File: src/rtl/dac_sample_fifo.sv
// Sample FIFO that feeds the dacx311 serializer. A new sample is presented only on a
// rising edge of spi_ready (frame complete); otherwise data/pd are held.
module dac_sample_fifo #(
   parameter  int DEPTH = 16,
   localparam int AW    = $clog2(DEPTH)
) (
   input  logic          clk,
   input  logic          reset,
   input  logic          in_valid,
   output logic          in_ready,
   input  logic [11:0]   in_data,
   input  logic [1:0]    in_pd,
   input  logic          spi_ready,
   output logic [11:0]   data,
   output logic [1:0]    pd,
   output logic [AW:0]   level,
   output logic          underrun,
   output logic [7:0]    underrun_cnt,
   input  logic          clear_cnt
);

   localparam logic [AW:0] FULL_LVL = (AW+1)'(DEPTH);

   logic [13:0]   mem_q [DEPTH];
   logic [AW-1:0] wr_ptr_q, wr_ptr_d;
   logic [AW-1:0] rd_ptr_q, rd_ptr_d;
   logic [AW:0]   level_q, level_d;
   logic          spi_ready_q;
   logic [11:0]   data_q, data_d;
   logic [1:0]    pd_q, pd_d;
   logic          underrun_q, underrun_d;
   logic [7:0]    underrun_cnt_q, underrun_cnt_d;

   logic full, empty, push, pop, frame_edge;

   always_comb begin
      full       = (level_q == FULL_LVL);
      empty      = (level_q == '0);
      push       = in_valid & ~full;
      frame_edge = spi_ready & ~spi_ready_q;
      pop        = frame_edge & ~empty;

      wr_ptr_d       = wr_ptr_q;
      rd_ptr_d       = rd_ptr_q;
      level_d        = level_q;
      data_d         = data_q;
      pd_d           = pd_q;
      underrun_d     = frame_edge & empty;
      underrun_cnt_d = underrun_cnt_q;

      if (push) wr_ptr_d = wr_ptr_q + 1'b1;
      if (pop) begin
         rd_ptr_d = rd_ptr_q + 1'b1;
         data_d   = mem_q[rd_ptr_q][11:0];
         pd_d     = mem_q[rd_ptr_q][13:12];
      end
      // An empty-FIFO push is never bypassed; it simply lands in storage.
      level_d = level_q + {{AW{1'b0}}, push} - {{AW{1'b0}}, pop};

      if (clear_cnt)
         underrun_cnt_d = '0;
      else if (underrun_d && underrun_cnt_q != 8'hff)
         underrun_cnt_d = underrun_cnt_q + 8'd1;
   end

   always_ff @(posedge clk) begin
      if (push) mem_q[wr_ptr_q] <= {in_pd, in_data};
   end

   always_ff @(posedge clk) begin
      if (reset) begin
         wr_ptr_q       <= '0;
         rd_ptr_q       <= '0;
         level_q        <= '0;
         spi_ready_q    <= 1'b0;
         data_q         <= '0;
         pd_q           <= '0;
         underrun_q     <= 1'b0;
         underrun_cnt_q <= '0;
      end else begin
         wr_ptr_q       <= wr_ptr_d;
         rd_ptr_q       <= rd_ptr_d;
         level_q        <= level_d;
         spi_ready_q    <= spi_ready;
         data_q         <= data_d;
         pd_q           <= pd_d;
         underrun_q     <= underrun_d;
         underrun_cnt_q <= underrun_cnt_d;
      end
   end

   assign in_ready     = ~full;
   assign data         = data_q;
   assign pd           = pd_q;
   assign level        = level_q;
   assign underrun     = underrun_q;
   assign underrun_cnt = underrun_cnt_q;

endmodule

File: config.mk
export PLATFORM = asap7
export DESIGN_NAME = dac_sample_fifo
export DESIGN_NICKNAME = d
export VERILOG_FILES = /design/src/rtl/dac_sample_fifo.sv
export SDC_FILE = /design/constraint.sdc
export NUM_CORES = 1
export LEC_CHECK = 0
export ABC_CLOCK_PERIOD_IN_PS = 1210
export BUFFER_PORTS_ARGS = -buffer_cell BUFx2_ASAP7_75t_R
export CAP_MARGIN = 0
export CORE_ASPECT_RATIO = 1.2
export CORE_MARGIN = 1.2
export CORE_UTILIZATION = 50
export CORNER = WC
export CTS_BUF_LIST = BUFx4_ASAP7_75t_R BUFx8_ASAP7_75t_R BUFx16f_ASAP7_75t_R
export DETAILED_ROUTE_END_ITERATION = 8
export PLACE_DENSITY_LB_ADDON = 0.3
export RECOVER_POWER = 100
export SYNTH_ARGS = -nofsm -noshare
export SYNTH_HDL_FRONTEND = slang
export SYNTH_SLANG_ARGS = --single-unit
File: constraint.sdc
# times in ps, capacitances in fF
create_clock -name clk -period 1210 [get_ports clk]
set_input_delay 60.5 -clock clk [delete_from_list [all_inputs] [get_ports clk]]
set_output_delay 60.5 -clock clk [all_outputs]
set_load 1 [all_outputs]
File: asap7_excerpts/config.mk
# Some lines of asap7/config.mk
# The design's config.mk overrides what is set with ?=.
export DONT_USE_CELLS          = *x1p*_ASAP7* *xp*_ASAP7*
export DONT_USE_CELLS          += SDF* ICG*
export PLACE_DENSITY ?= 0.60
export MIN_ROUTING_LAYER       ?= M2
export MIN_CLK_ROUTING_LAYER   ?= M4
export MAX_ROUTING_LAYER       ?= M7
File: asap7_excerpts/tech.lef
# Some lines of asap7/lef/asap7_tech_1x_201209.lef
LAYER M1
  TYPE ROUTING ;
  DIRECTION VERTICAL ;
  PITCH 0.036 ;
  WIDTH 0.018 ;
END M1
LAYER M2
  TYPE ROUTING ;
  DIRECTION HORIZONTAL ;
  WIDTH 0.018 ;
  PITCH 0.045 0.036 ;
END M2
LAYER M3
  TYPE ROUTING ;
  DIRECTION VERTICAL ;
  PITCH 0.036 ;
  WIDTH 0.018 ;
END M3
LAYER M4
  TYPE ROUTING ;
  DIRECTION HORIZONTAL ;
  PITCH 0.048 ;
  WIDTH 0.024 ;
END M4
LAYER M5
  TYPE ROUTING ;
  DIRECTION VERTICAL ;
  PITCH 0.048 ;
  WIDTH 0.024 ;
END M5
LAYER M6
  TYPE ROUTING ;
  DIRECTION HORIZONTAL ;
  PITCH 0.064 ;
  WIDTH 0.032 ;
END M6
LAYER M7
  TYPE ROUTING ;
  DIRECTION VERTICAL ;
  PITCH 0.064 ;
  WIDTH 0.032 ;
  TYPE ROUTING ;
  DIRECTION VERTICAL ;
END M7
# Some lines of asap7/lef/asap7sc7p5t_28_R_1x_220121a.lef
SITE asap7sc7p5t
  CLASS CORE ;
  SIZE 0.054 BY 0.270 ;
END asap7sc7p5t
File: asap7_excerpts/setRC.tcl
# Some lines of asap7/setRC.tcl
# kohm/um and fF/um, for estimates until the routed wires are extracted.
set_layer_rc -layer M2 -resistance 4.62311E-02 -capacitance 1.84542E-01
set_layer_rc -layer M3 -resistance 3.63251E-02 -capacitance 1.53955E-01
set_layer_rc -layer M4 -resistance 2.03083E-02 -capacitance 1.89434E-01
set_layer_rc -layer M5 -resistance 1.93005E-02 -capacitance 1.71593E-01
set_layer_rc -layer M6 -resistance 1.18619E-02 -capacitance 1.76146E-01
set_layer_rc -layer M7 -resistance 1.25311E-02 -capacitance 1.47030E-01
set_wire_rc -signal -resistance 3.23151E-02 -capacitance 1.73323E-01
set_wire_rc -clock -resistance 5.13971E-02 -capacitance 1.44549E-01
File: asap7_excerpts/cells.lib
/* Parts of the Liberty data used for synthesis and timing (excerpt, values as in the source). It
   holds, for a selection of cell families, the type with the most total area after synthesis (run
   1). Some cells of the worst setup path after synthesis (run 1) are included. Delay tables are
   given for some arcs of that path. Where several tables fit an arc's edges, the slowest sets its
   delay; tables that set no delay on this path are left out. Further tables are examples, with
   their first few index points only. Units and nominal conditions, the same in each file, are given
   once. Other cells, attributes and tables are omitted. */
/* asap7/lib/NLDM/asap7sc7p5t_OA_RVT_SS_nldm_211120.lib.gz */
library (asap7sc7p5t_OA_RVT_SS_nldm_211120) {
  delay_model : table_lookup;
  capacitive_load_unit (1,ff);
  leakage_power_unit : "1pW";
  time_unit : "1ps";
  voltage_unit : "1V";
  nom_temperature : 100;
  nom_voltage : 0.63;
  operating_conditions (PVT_0P63V_100C) {
    process : 1;
    temperature : 100;
    voltage : 0.63;
  }
  cell (OA211x2_ASAP7_75t_R) {
    area : 0.11664;
    leakage_power () {
      value : 2244.72;
    }
    pin (Y) {
      direction : output;
      function : "(A1 * B * C) + (A2 * B * C)";
    }
    pin (A1) {
      direction : input;
      capacitance : 0.452518;
    }
    pin (A2) {
      direction : input;
      capacitance : 0.481403;
    }
    pin (B) {
      direction : input;
      capacitance : 0.364942;
    }
    pin (C) {
      direction : input;
      capacitance : 0.375156;
    }
  }
}
/* asap7/lib/NLDM/asap7sc7p5t_SEQ_RVT_SS_nldm_220123.lib */
library (asap7sc7p5t_SEQ_RVT_SS_nldm_220123) {
  power_lut_template (passive_power_template_7x1) {
    variable_1 : input_transition_time;
  }
  cell (DFFHQNx1_ASAP7_75t_R) {
    area : 0.2916;
    leakage_power () {
      value : 3148.24;
    }
    pin (QN) {
      direction : output;
      function : "IQN";
    }
    pin (CLK) {
      direction : input;
      capacitance : 0.446638;
      internal_power () {
        when : "(!D * !QN)";
        fall_power (passive_power_template_7x1) {
          index_1 ("5, 10, 20");
          values ( \
            "0.451302, 0.449199, 0.445102" \
          );
        }
      }
    }
    pin (D) {
      direction : input;
      capacitance : 0.524726;
    }
    ff (IQN,IQNN) {
      clocked_on : "CLK";
      next_state : "!D";
    }
  }
}
/* asap7/lib/NLDM/asap7sc7p5t_SIMPLE_RVT_SS_nldm_211120.lib.gz */
library (asap7sc7p5t_SIMPLE_RVT_SS_nldm_211120) {
  lu_table_template (delay_template_7x7_x1) {
    variable_1 : input_net_transition;
    variable_2 : total_output_net_capacitance;
  }
  cell (AND2x2_ASAP7_75t_R) {
    area : 0.08748;
    pin (Y) {
      direction : output;
      function : "(A * B)";
      timing () {
        related_pin : "B";
        timing_sense : positive_unate;
        timing_type : combinational;
        cell_rise (delay_template_7x7_x1) {
          index_1 ("5, 10, 20, 40, 80, 160, 320");
          index_2 ("1.44, 2.88, 5.76, 11.52, 23.04, 46.08, 92.16");
          values ( \
            "27.9971, 33.6814, 43.6938, 62.556, 99.6417, 173.513, 321.044", \
            "29.6422, 35.3243, 45.3045, 64.2141, 101.282, 175.126, 322.664", \
            "32.8624, 38.5289, 48.544, 67.4141, 104.511, 178.392, 325.949", \
            "39.1545, 44.7979, 54.791, 73.6516, 110.788, 184.788, 332.309", \
            "48.3686, 54.1786, 64.3634, 83.3068, 120.4, 194.307, 341.884", \
            "61.0362, 67.081, 77.093, 96.362, 133.583, 207.427, 354.98", \
            "77.367, 84.0879, 94.6544, 113.627, 150.68, 225.064, 372.528" \
          );
        }
      }
    }
    pin (A) {
      direction : input;
      capacitance : 0.447496;
    }
    pin (B) {
      direction : input;
      capacitance : 0.490388;
    }
  }
  cell (NAND2x1_ASAP7_75t_R) {
    area : 0.08748;
    leakage_power () {
      value : 1019.9;
    }
    pin (Y) {
      direction : output;
      function : "(!A) + (!B)";
    }
    pin (A) {
      direction : input;
      capacitance : 0.924899;
    }
    pin (B) {
      direction : input;
      capacitance : 0.924444;
    }
  }
  cell (NOR2x1_ASAP7_75t_R) {
    area : 0.08748;
    pin (Y) {
      direction : output;
      function : "(!A * !B)";
      timing () {
        related_pin : "A";
        timing_sense : negative_unate;
        timing_type : combinational;
        cell_fall (delay_template_7x7_x1) {
          index_1 ("5, 10, 20, 40, 80, 160, 320");
          index_2 ("0.72, 1.44, 2.88, 5.76, 11.52, 23.04, 46.08");
          values ( \
            "12.0386, 15.6286, 22.8026, 36.8278, 64.767, 120.513, 231.886", \
            "13.7228, 17.4208, 24.5666, 38.6405, 66.4963, 122.243, 233.643", \
            "17.4058, 21.118, 28.2535, 42.3532, 70.3399, 125.952, 237.205", \
            "23.6587, 28.3449, 35.9602, 49.8647, 77.89, 133.478, 244.721", \
            "32.5823, 38.8807, 49.1963, 65.5221, 93.3472, 148.663, 259.699", \
            "45.3184, 54.0087, 68.5181, 90.6727, 124.382, 180.645, 290.304", \
            "63.9678, 75.7201, 95.4401, 126.185, 173.026, 242.659, 353.637" \
          );
        }
      }
    }
    pin (A) {
      direction : input;
      capacitance : 0.940205;
    }
    pin (B) {
      direction : input;
      capacitance : 0.955654;
    }
  }
  cell (XNOR2x2_ASAP7_75t_R) {
    area : 0.16038;
    pin (Y) {
      direction : output;
      function : "(A * B) + (!A * !B)";
      timing () {
        related_pin : "B";
        timing_sense : negative_unate;
        timing_type : combinational;
        when : "!A";
        cell_fall (delay_template_7x7_x1) {
          index_1 ("5, 10, 20, 40, 80, 160, 320");
          index_2 ("1.44, 2.88, 5.76, 11.52, 23.04, 46.08, 92.16");
          values ( \
            "51.3078, 56.915, 65.9731, 81.4372, 110.101, 166.17, 277.841", \
            "52.9318, 58.5412, 67.5719, 83.0683, 111.733, 167.797, 279.48", \
            "55.9515, 61.5495, 70.5937, 86.0931, 114.759, 170.833, 282.501", \
            "61.3654, 66.9726, 76.0082, 91.496, 120.165, 176.244, 287.913", \
            "69.093, 74.6678, 83.7015, 99.2027, 127.833, 183.915, 295.574", \
            "80.7825, 86.3606, 95.3609, 110.77, 139.363, 195.42, 307.062", \
            "97.6364, 103.203, 112.251, 127.734, 156.332, 212.305, 323.952" \
          );
        }
      }
    }
    pin (A) {
      direction : input;
      capacitance : 0.902191;
    }
    pin (B) {
      direction : input;
      capacitance : 0.858791;
    }
  }
}
# Word level (Yosys, flattened, before mapping)
# Memory sizes are Yosys's and may differ from the RTL's. A register that Yosys moved wholly into a read port is not among the register bits.
# Index checks and enable logic that the tools add are counted.
# word_totals
regBits,23
mem_bits_rw,224
inputBits,19
out_inout_bits,29
elab_cells,26
memories,1
# memory_table
name,words,width,rd,rd_ports_with_merged_regs,wr,line_no,source
mem_q,16,14,1,1,1,24,logic [13:0] mem_q [DEPTH];
# classes
n_addsub,5
eq_ne,2
mux,2
n_bitwise,7
n_reduce_logical,3
# ops
operator,n
$add A4 B1 Y4 const B,2
$add A8 B1 Y8 const B,1
$ne A8 B8 Y1 const B,1
$add A5 B1 Y5,1
$eq A5 B5 Y1 const B,1
$logic_not A5 Y1,1
$sub A5 B1 Y5,1
$and A1 B1 Y1,4
$not A1 Y1,3
$mux W1,2
$reduce_or A2 Y1,1
$logic_and A1 B1 Y1,1

# Longest topological paths before layout
# Gate-level depths: netlist (run 1).
# depth
depth_word,5
ltp_mapped,10
depth_no_buf,9

# Least setup slack after synthesis (run 1)
# Ideal clock, no wire load.
# synth_timing
path_kind,register to register
from,"reg level_q[1], in the netlist level[1]"
to,"reg level_q[2], in the netlist level[2]"
setup_time_ps,28.2
t_arrival_ps,530.3
required_time_ps,1181.8
slack_ps,651.5
path_stages_with_launch,9
path_buffers,0
period_less_slack_ps,558.5
path_cell_list,DFFHQNx1 -> AND5x1 -> NOR2x1 -> XNOR2x2 -> NOR2x1 -> FAx1 -> XNOR2x2 -> XNOR2x2 -> AND2x2
# synth_between
elab_chain_cells,5
word_cells_on_any_way,8
cone_classes,add/sub: 2; eq/ne: 1; bitwise: 4; reduce/logical: 1
# synth_rtl
element,line_no,source
from (decl),27,"logic [AW:0] level_q, level_d;"
from (signal assigned),83,level_q <= level_d;
$eq A5 B5 Y1,37,full = (level_q == FULL_LVL);
$not A1 Y1,39,push = in_valid & ~full;
$and A1 B1 Y1,39,
$add A5 B1 Y5,58,"level_d = level_q + {{AW{1'b0}}, push} - {{AW{1'b0}}, pop};"
$sub A5 B1 Y5 *,58,
# Every way passes the cells marked *; elsewhere a longest branch is shown, timed or not.
# A chain may end at the register's enable or synchronous reset.

# Cells and area after synthesis (run 1), for the excerpt's cell types
# synth_cell_usage
lib_cell,n,area_um2
DFFHQNx1,261,76.108
NAND2x1,192,16.796
OA211x2,127,14.813
NOR2x1,162,14.172
XNOR2x2,12,1.925
AND2x2,13,1.137
other types (26),604,54.296
total,1371,179.247

# Worst setup path after synthesis (run 1), arc by arc
# Ideal clock, no wire load.
# synth_launch
path_kind,register to register
launch_clock_arrival_ps,0.0
# synth_path_arcs
lib_cell,pins,edge_in_out,in_slew_ps,load_fF,cell_delay_ps,t_out_ps
DFFHQNx1,CLK->QN,rise->rise,0.0,5.59,107.1,107.1
AND5x1,D->Y,rise->rise,94.8,3.23,89.5,196.5
NOR2x1,A->Y,rise->fall,60.8,5.57,57.0,253.5
XNOR2x2,A->Y,fall->rise,69.5,2.35,60.1,313.6
NOR2x1,B->Y,rise->fall,27.8,1.40,21.6,335.2
FAx1,CI->CON,fall->rise,34.1,2.19,55.5,390.7
XNOR2x2,B->Y,rise->fall,100.3,0.77,69.5,460.2
XNOR2x2,B->Y,fall->rise,16.5,0.49,42.3,502.4
AND2x2,B->Y,rise->rise,15.6,0.52,27.8,530.3
# synth_capture
t_arrival_ps,530.3
required_time_ps,1181.8
slack_ps,651.5

==> results_dict.tcl, run 1 <==
set metrics [dict create \
    routed_wl_um 3420 \
    p_int_uw 482 \
    grt_max_degree 100 \
    synth_top_flop_cell "DFFHQNx1" \
    yosysTopAreaCell "DFFHQNx1" \
    syn_to_final_growth_pct 2.61 \
    fillers 1792 \
    yosysWarnings 1 \
    drc 0 \
    wl_m4_um 258 \
    min_period_over_period_pct 69.2 \
    initial_core_util_pct 50.7 \
    place_hpwl_um 2050 \
    violations "max-slew violations" \
    syn_inst 1371 \
    r2r_cells 5 \
    setup_viol 0 \
    hold_class "in2reg" \
    final_cells 1544 \
    holdPathStages 4 \
    hold_buffers 21 \
    outcome "finished with violations" \
    swShare_pct 27.7 \
    place_inst 1465 \
    syn_nets 1391 \
    cp_max_fo 45 \
    clockPowerShare_pct 25.8 \
    fin_setup_tns_ps 0 \
    die_w_um 19.7 \
    async_reset_ff_share_pct 0 \
    m3WireLength_um 1700 \
    arrival_ps 963 \
    cp-start-kind "flip-flop" \
    clkTransAtPathRegs_ps 21 \
    io_buffers 47 \
    drive_gt1_share_pct 30.2 \
    nets 1390 \
    grt_use_m4_pct 1.67 \
    cts.path.max_buffers 3 \
    vias 11374 \
    grtUsagem2_pct 20.8 \
    clock-root-buffer "BUFx4" \
    hold-worst-slack_ps 13.1 \
    die_area_um2 456 \
    p_total_uw 670 \
    worstMarginPinSlew_ps 542 \
    clock_sinks 261 \
    grt_pass1_wl_um 5200 \
    required_ps 1335 \
    yosys.cell_types.count 32 \
    grt_use_total_pct 8.88 \
    die_h_um 23.1 \
    htree_levels 2 \
    syn_area_um2 179 \
    synthTopCellsByArea "DFFHQNx1 (42%), NAND2x1 (9.4%), OA211x2 (8.3%)" \
    cts_tree "built" \
    placed_area_um2 174 \
    synth_top_area_share_pct 42.5 \
    first_pass_iters 4 \
    ios 48 \
    seqPwrFrac_pct 45.3 \
    rows 76 \
    drtIter0Drc 313 \
    final_common_cell "DFFHQNx1" \
    max-slew-margin-rel_pct -69.3 \
    grt_pass1_vias 9956 \
    diodes 0 \
    worst-setup-path-type "reg2reg" \
    power_density_nw_per_um2 3640 \
    cts-resized-gates 0 \
    syn_avg_cell_area_um2 0.131 \
    grt_use_m3_pct 18.6 \
    vias_per_cell 7.37 \
    wl_m2_um 1380 \
    cts_setup_buffers 0 \
    grt_most_used_layer "M2" \
    gp_congestion 0.561 \
    rsz0062_at_grt "no" \
    synth-seq-area-share_pct 42.5 \
    wire_per_inst_um 2.22 \
    fp.coreArea_um2 353 \
    fmax_mhz 1190 \
    combinationalPowerShare_pct 28.9 \
    synth_seq_cells 261 \
    cts-buffers-inserted 34 \
    clock_latency_ps 136 \
    peakVddDrop_v 0.00141 \
    crit_path_end_kind "flip-flop" \
    p_leak_uw 2.17 \
    finalHoldViolCount 0 \
    slew_viol_final 46 \
    min_period_ps 838 \
    design_area_um2 184 \
    maxCapViolCount 0 \
    power.switching_uw 186 \
    skew_ps 8.76 \
    ant_nets 0 \
    layout_common_cells "DFFHQNx1 (259), NAND2x1 (192), AO21x1 (163)" \
    grt.overflow.total 0 \
]
==> area by class of cell <==
class	instances	area (µm²)	area share, %
Multi-Input combinational cell	835	81.6	44.4
Sequential cell	261	76.2	41.4
Clock buffer	57	8.51	4.63
Inverter	150	6.58	3.58
Timing Repair Buffer	88	6.49	3.53
Tap cell	152	4.43	2.41
Clock inverter	1	0.117	0.0634
==> routing by layer <==
layer,vias to the layer above,part of all wire (%)
M5,0,2.5
M2,6250,40
M1,4551,-
M6,0,0
M7,-,0
M4,68,7.5
M3,505,50
==> registers in the layout, summed over array words and instances (netlist names) <==
| register | cells |
|---|---|
| spi_ready_q | 1 |
| mem_q | 224 |
| underrun_cnt | 8 |
| level | 5 |
| wr_ptr_q | 4 |
| rd_ptr_q | 4 |
| data | 12 |
| pd | 2 |
| underrun | 1 |
==> synthesized netlist by cell type (6+ instances only) <==
| library cell | number |
|---|---|
| AND2x2 | 13 |
| AND3x1 | 12 |
| AND5x1 | 8 |
| AO21x1 | 162 |
| AO21x2 | 10 |
| BUFx12f | 13 |
| BUFx2 | 42 |
| BUFx3 | 29 |
| BUFx6f | 38 |
| DFFHQNx1 | 261 |
| INVx1 | 150 |
| NAND2x1 | 192 |
| NOR2x1 | 162 |
| OA211x2 | 127 |
| OA21x2 | 76 |
| OA33x2 | 28 |
| OR2x2 | 6 |
| XNOR2x2 | 12 |
==> critical path, cell delays in order (launching register included) <==
cell      delay, ps
DFFHQNx1        303
INVx1           230
OA211x2         127
OA33x2           65
AO21x1           40
OA211x2          55
==> power groups by stage <==
stage               clock, µW  sequential, µW  combinational (µW)
finish                    173             303                 194
global route              182             306                 203
CTS                       174             303                 192
detailed placement          0             310                 190
global placement            0             310                 189
floorplan                   0             300                 198
==> cells by family (layout without fill, tap and decap cells) <==
group,count (synthesis),after routing,share of synthesized area [%]
adder cells (fa/ha/maj),1,1,0.114
XOR/XNOR,13,13,1.17
AO/OA/AOI/OAI,412,412,24.0
AND/OR/NAND/NOR,409,409,20.3
flip-flops,261,261,42.5
buffers and inverters,275,296,12.0
==> stage by stage <==
| step | worst slack, ps | util (%) |
|---|---|---|
| global placement | 576 | 49.2 |
| CTS | 568 | 52.1 |
| global route | 337 | 52.0 |
| finish | 372 | 52.0 |
| detailed placement | 567 | 49.2 |
| floorplan | 652 | - |
==> path summary, 6_finish.rpt <==
check	startpoint	slack (ps)	endpoint
max	rd_ptr_q[0]	372	pd[1]
min	clear_cnt	13	underrun_cnt[1]
max reg2reg	rd_ptr_q[0]	372	pd[1]
min reg2reg	mem_q[5][12]	98	mem_q[5][12]
Note: power is estimated with default switching activity, not from simulation.
==> inputs of run 2 (changes only) <==
Settings changed: ABC_CLOCK_PERIOD_IN_PS 1210 to 710.
Clock period 1210 ps to 710 ps, I/O delays scaled along.
==> run 2 against run 1 <==
Effect of this change:
- the run now ends clean
- critical path depth is 1 higher
- register-to-register slack lost 300 ps
- clock power grew 68%
- clock-buffer cell count fell by 6
- cell area increased by 1.7%
- sequential share of layout area is 0.68 points lower
- die area stayed put
- first-iteration DRC count up 6.4%
- combinational power increased by 72%
- critical path type unchanged
- critical endpoint is now data[10]
- largest power group unchanged
==> results_dict.tcl, run 2 (synthesis gave the netlist of run 1 again) <==
set metrics [dict create \
    skew_ps 12.8 \
    place_ws_ps 126 \
    largest_reg_flops 224 \
    min_from "in_data[11]" \
    grt_use_total_pct 9.07 \
    min_to "mem_q[3][11]" \
    nets 1431 \
    htree_levels 1 \
    fmax_mhz 1580 \
    layout_common_cells "DFFHQNx1 (258), NAND2x1 (192), AO21x1 (163)" \
    final_common_cell "DFFHQNx1" \
    seqPwrFrac_pct 45.1 \
    cts-buffers-inserted 31 \
    p_int_uw 816 \
    m3WireLength_um 1730 \
    drive_gt1_share_pct 32.4 \
    gp_congestion 0.566 \
    rrSetupSlack_ps 77 \
    r2r_start "rd_ptr_q[0]" \
    ant_nets 0 \
    routed_wl_um 3480 \
    clock_sinks 261 \
    wl_m4_um 287 \
    vias 11525 \
    drc 0 \
    combinationalPowerShare_pct 29.3 \
    outcome "finished, final reports clean" \
    drtIter0Drc 333 \
    worstMarginPinSlew_ps 307 \
    die_area_um2 456 \
    cp_max_fo 48 \
    p_leak_uw 2.22 \
    initial_core_util_pct 50.7 \
    clock-root-buffer "BUFx4" \
    grt_pass1_wl_um 5370 \
    wl_m2_um 1380 \
    power_density_nw_per_um2 6090 \
    ios 48 \
    final_core_util_pct 52.9 \
    clockPowerShare_pct 25.5 \
    layout_setup_ws_ps 77.2 \
    rsz0062_at_grt "no" \
    crit_start "rd_ptr_q[0]" \
    swShare_pct 28.2 \
    min_period_over_period_pct 89.1 \
    diodes 0 \
    syn_to_final_growth_pct 4.37 \
    grt.overflow.total 0 \
    rr_endpoint "data[10]" \
    peakVddDrop_v 0.00181 \
    first_pass_iters 4 \
    holdPathStages 4 \
    rows 76 \
    wire_per_inst_um 2.19 \
    maxCapViolCount 0 \
    io_buffers 47 \
    cp-start-kind "flip-flop" \
    slew_viol_final 0 \
    worst-setup-path-type "reg2reg" \
    hold_class "in2reg" \
    place_hpwl_um 2180 \
    setup_viol 0 \
    clkTransAtPathRegs_ps 25 \
    min_period_ps 633 \
    max-slew-margin-rel_pct 4.08 \
    crit_path_end_kind "flip-flop" \
    fp.coreArea_um2 353 \
    fin_setup_tns_ps 0 \
    die_h_um 23.1 \
    grt_max_degree 49 \
    clock_latency_ps 154 \
    die_w_um 19.7 \
    required_ps 852 \
    finalHoldViolCount 0 \
    grt_pass1_vias 10234 \
    top_register "mem_q" \
    r2r_cells 6 \
    arrival_ps 775 \
    cts.path.max_buffers 3 \
    cts_tree "built" \
    vias_per_cell 7.26 \
    power.switching_uw 322 \
]
==> run 2: cell count changes in the layout (fill, tap and decap cells not counted) <==
cell / previous run / this run
DFFHQNx3: 1 / 2
INVx6: 1 / 0
BUFx5: 0 / 1
BUFx3: 0 / 1
INVx3: 0 / 1
BUFx8: 37 / 40
BUFx4: 20 / 11
BUFx2: 87 / 129
INVx2: 1 / 6
DFFHQNx1: 259 / 258
==> run 2: layer usage <==
metal	GRT usage [%]	up-vias	part of all wire (%)
M1	-	4635	-
M2	21.3	6272	40
M3	19.0	547	50
M4	1.75	71	8.2
M5	1.94	0	2.5
M6	0	0	0
M7	0	-	0
==> run 2: worst max-delay path by stage <==
stage | endpoint | slack [ps] | cells after the start
3_5_place_dp | level[2] | 126 | 8
5_1_grt | data[4] | 59 | 6
3_3_place_gp | level[2] | 136 | 8
4_1_cts | level[4] | 105 | 10
6_report | data[10] | 77 | 6
2_1_floorplan | level[2] | 152 | 8
==> run 2: through the flow <==
step           total power, µW  hold slack (ps)  std cells  instance area [µm²]
2_1_floorplan              848             28.3       1371                  179
3_5_place_dp               855             70.9       1472                  175
5_1_grt                   1180            0.147       1587                  187
6_report                  1140             8.07       1587                  187
4_1_cts                   1140            0.434       1578                  187
3_3_place_gp               853             71.0       1472                  175
==> run 2: area by class of cell <==
type	instances	area [µm²]
timing repair buffer	132	9.75
tap	152	4.43
multi-input combinational	835	81.6
inverter	150	6.58
fill	1794	166
sequential	261	76.2
clock inverter	6	0.365
clock buffer	51	8.12
==> run 2: critical path, stage by stage (launching register included) <==
cell and delay (ps):
DFFHQNx3 164, BUFx2 176, NAND2x1 30, OA211x2 63, OA33x2 64, AO21x1 43
OA211x2 59
==> run 2: power by group through the flow <==
| stage | combinational (µW) | sequential (µW) | clock [µW] |
|---|---|---|---|
| 2_1_floorplan | 336 | 511 | 0 |
| 3_3_place_gp | 328 | 525 | 0 |
| 3_5_place_dp | 329 | 526 | 0 |
| 4_1_cts | 335 | 515 | 295 |
| 5_1_grt | 352 | 519 | 307 |
| 6_report | 334 | 514 | 291 |
==> run 2: timing repair <==
item / 4_1_cts / 5_1_grt
hold buffers: 49 / 9
hold endpoints to repair: 237 / 72
gates resized for setup: 0 / 0
setup buffers: 0 / 0
==> inputs of run 3 (changes only) <==
Settings changed: CORE_UTILIZATION 50 to 56.
==> run 3 against run 2 <==
Effect of this change:
- utilization rose by 6.1 points
- largest cell class unchanged
- largest power group unchanged
- global-route usage increased by 0.75 points
- clock-buffer cell count grew 4
- flip-flop and latch count unchanged
- critical path type unchanged
- register-to-register slack lost 2 ps
- sequential share of layout area up 0.12 points
- power barely moved
==> results_dict.tcl, run 3 (synthesis gave the netlist of run 1 again) <==
set metrics [dict create \
    ios 48 \
    place_hpwl_um 2090 \
    rsz0062_at_grt "no" \
    p_total_uw 1140 \
    rr_endpoint "data[7]" \
    min_period_ps 635 \
    power_density_nw_per_um2 6110 \
    required_ps 848 \
    peakVddDrop_v 0.00305 \
    vias_per_cell 7.39 \
    io_buffers 47 \
    cp-start-kind "flip-flop" \
    gp_congestion 0.547 \
    max-slew-margin-rel_pct 7.96 \
    rrSetupSlack_ps 75 \
    top_register "mem_q" \
    min_to "mem_q[12][6]" \
    register_area_um2 76.2 \
    routed_wl_um 3420 \
    r2r_cells 5 \
    hold_class "in2reg" \
    arrival_ps 773 \
    die_h_um 22.0 \
    drive_gt1_share_pct 32.0 \
    fmax_mhz 1580 \
    clock_latency_ps 152 \
    slew_viol_final 0 \
    largest_reg_flops 224 \
    layout_common_cells "DFFHQNx1 (259), NAND2x1 (192), AO21x1 (163)" \
    rows 72 \
    die_area_um2 412 \
    design_area_um2 186 \
    htree_levels 1 \
    power.switching_uw 316 \
    final_common_cell "DFFHQNx1" \
    cp_max_fo 25 \
    maxCapViolCount 0 \
    die_w_um 18.7 \
    cts-buffers-inserted 30 \
    seqPwrFrac_pct 45.0 \
    clock-root-buffer "BUFx4" \
    drtIter0Drc 300 \
    syn_to_final_growth_pct 4.03 \
    clock_sinks 261 \
    ant_nets 0 \
    first_pass_iters 4 \
    fillers 1642 \
    swShare_pct 27.7 \
    finalHoldViolCount 0 \
    grt_pass1_vias 10234 \
    grt_max_degree 71 \
    grt.overflow.total 0 \
    worstMarginPinSlew_ps 295 \
    diodes 0 \
    min_from "in_data[6]" \
    fp.coreArea_um2 316 \
    grt_pass1_wl_um 5260 \
    wire_per_inst_um 2.18 \
    r2r_start "rd_ptr_q[0]" \
    drc 0 \
    cts_tree "built" \
    holdPathStages 4 \
    place_inst 1463 \
    setup_viol 0 \
    skew_ps 13.0 \
    initial_core_util_pct 56.7 \
    placed_area_um2 174 \
    vias 11619 \
    p_leak_uw 2.22 \
    grt_use_total_pct 9.82 \
    combinationalPowerShare_pct 29.3 \
    multi_input_area_um2 81.6 \
    cts-resized-gates 0 \
    crit_path_end_kind "flip-flop" \
    clkTransAtPathRegs_ps 24 \
    p_int_uw 821 \
    fin_setup_tns_ps 0 \
    min_period_over_period_pct 89.4 \
    worst-setup-path-type "reg2reg" \
    cts.path.max_buffers 3 \
    final_cells 1572 \
    nets 1424 \
    clockPowerShare_pct 25.7 \
    outcome "finished, final reports clean" \
]
-- run 3: cell types whose count changed in the layout (fill, tap and decap cells not counted), sizes merged --
cell | previous run | this run
INV | 156 | 151
BUF | 183 | 181
-- run 3: power by group through the flow --
stage | Sequential [µW] | Clock (µW) | Combinational [µW]
floorplan | 511 | 0 | 336
global placement | 524 | 0 | 325
detailed placement | 524 | 0 | 328
CTS | 513 | 295 | 333
global route | 517 | 308 | 351
finish | 513 | 293 | 334
-- run 3: worst max-delay path by stage --
stage	start	slack, ps	cells past startpoint	endpoint
6_report	rd_ptr_q[0]	75	5	data[7]
5_1_grt	rd_ptr_q[0]	65	5	pd[1]
4_1_cts	level[2]	116	9	level[4]
3_5_place_dp	level[2]	117	9	level[4]
3_3_place_gp	level[2]	129	9	level[4]
2_1_floorplan	level[1]	152	8	level[2]
-- run 3: metal layers --
metal | up-vias | GRT usage, % | wire (µm)
M1 | 4622 | - | -
M2 | 6311 | 23.7 | 1350
M3 | 605 | 19.6 | 1630
M5 | 0 | 2.67 | 107
M4 | 81 | 1.90 | 338
M6 | 0 | 0 | 0
M7 | - | 0 | 0
-- run 3: critical path: stages, from the launching register on --
cell      delay (ps)
DFFHQNx1         201
INVx1            148
OA211x2          115
OA33x2            63
AO21x1            36
OA211x2           54
-- run 3: area by class of cell --
class	instances	share of cell area (%)
flip-flops and latches	261	40.8
clock inverters	1	0.0313
well taps	144	2.25
clock buffers	55	4.54
multi-input cells	835	43.8
repair buffers	126	5.03
inverters	150	3.53
-- run 3: per-stage QoR --
| step | hold WS [ps] | utilization, % | setup slack (ps) |
|---|---|---|---|
| floorplan | 28.3 | - | 152 |
| global placement | 72.4 | 55.2 | 129 |
| detailed placement | 72.2 | 55.2 | 117 |
| CTS | 0.402 | 58.9 | 116 |
| global route | 0.0646 | 59.0 | 64.9 |
| finish | 8.97 | 59.0 | 75.3 |
-- run 3: timing repair --
item                                   in CTS  in global routing
hold buffers                               46                  7
endpoints found under the hold margin     238                 53
setup buffers                               0                  0
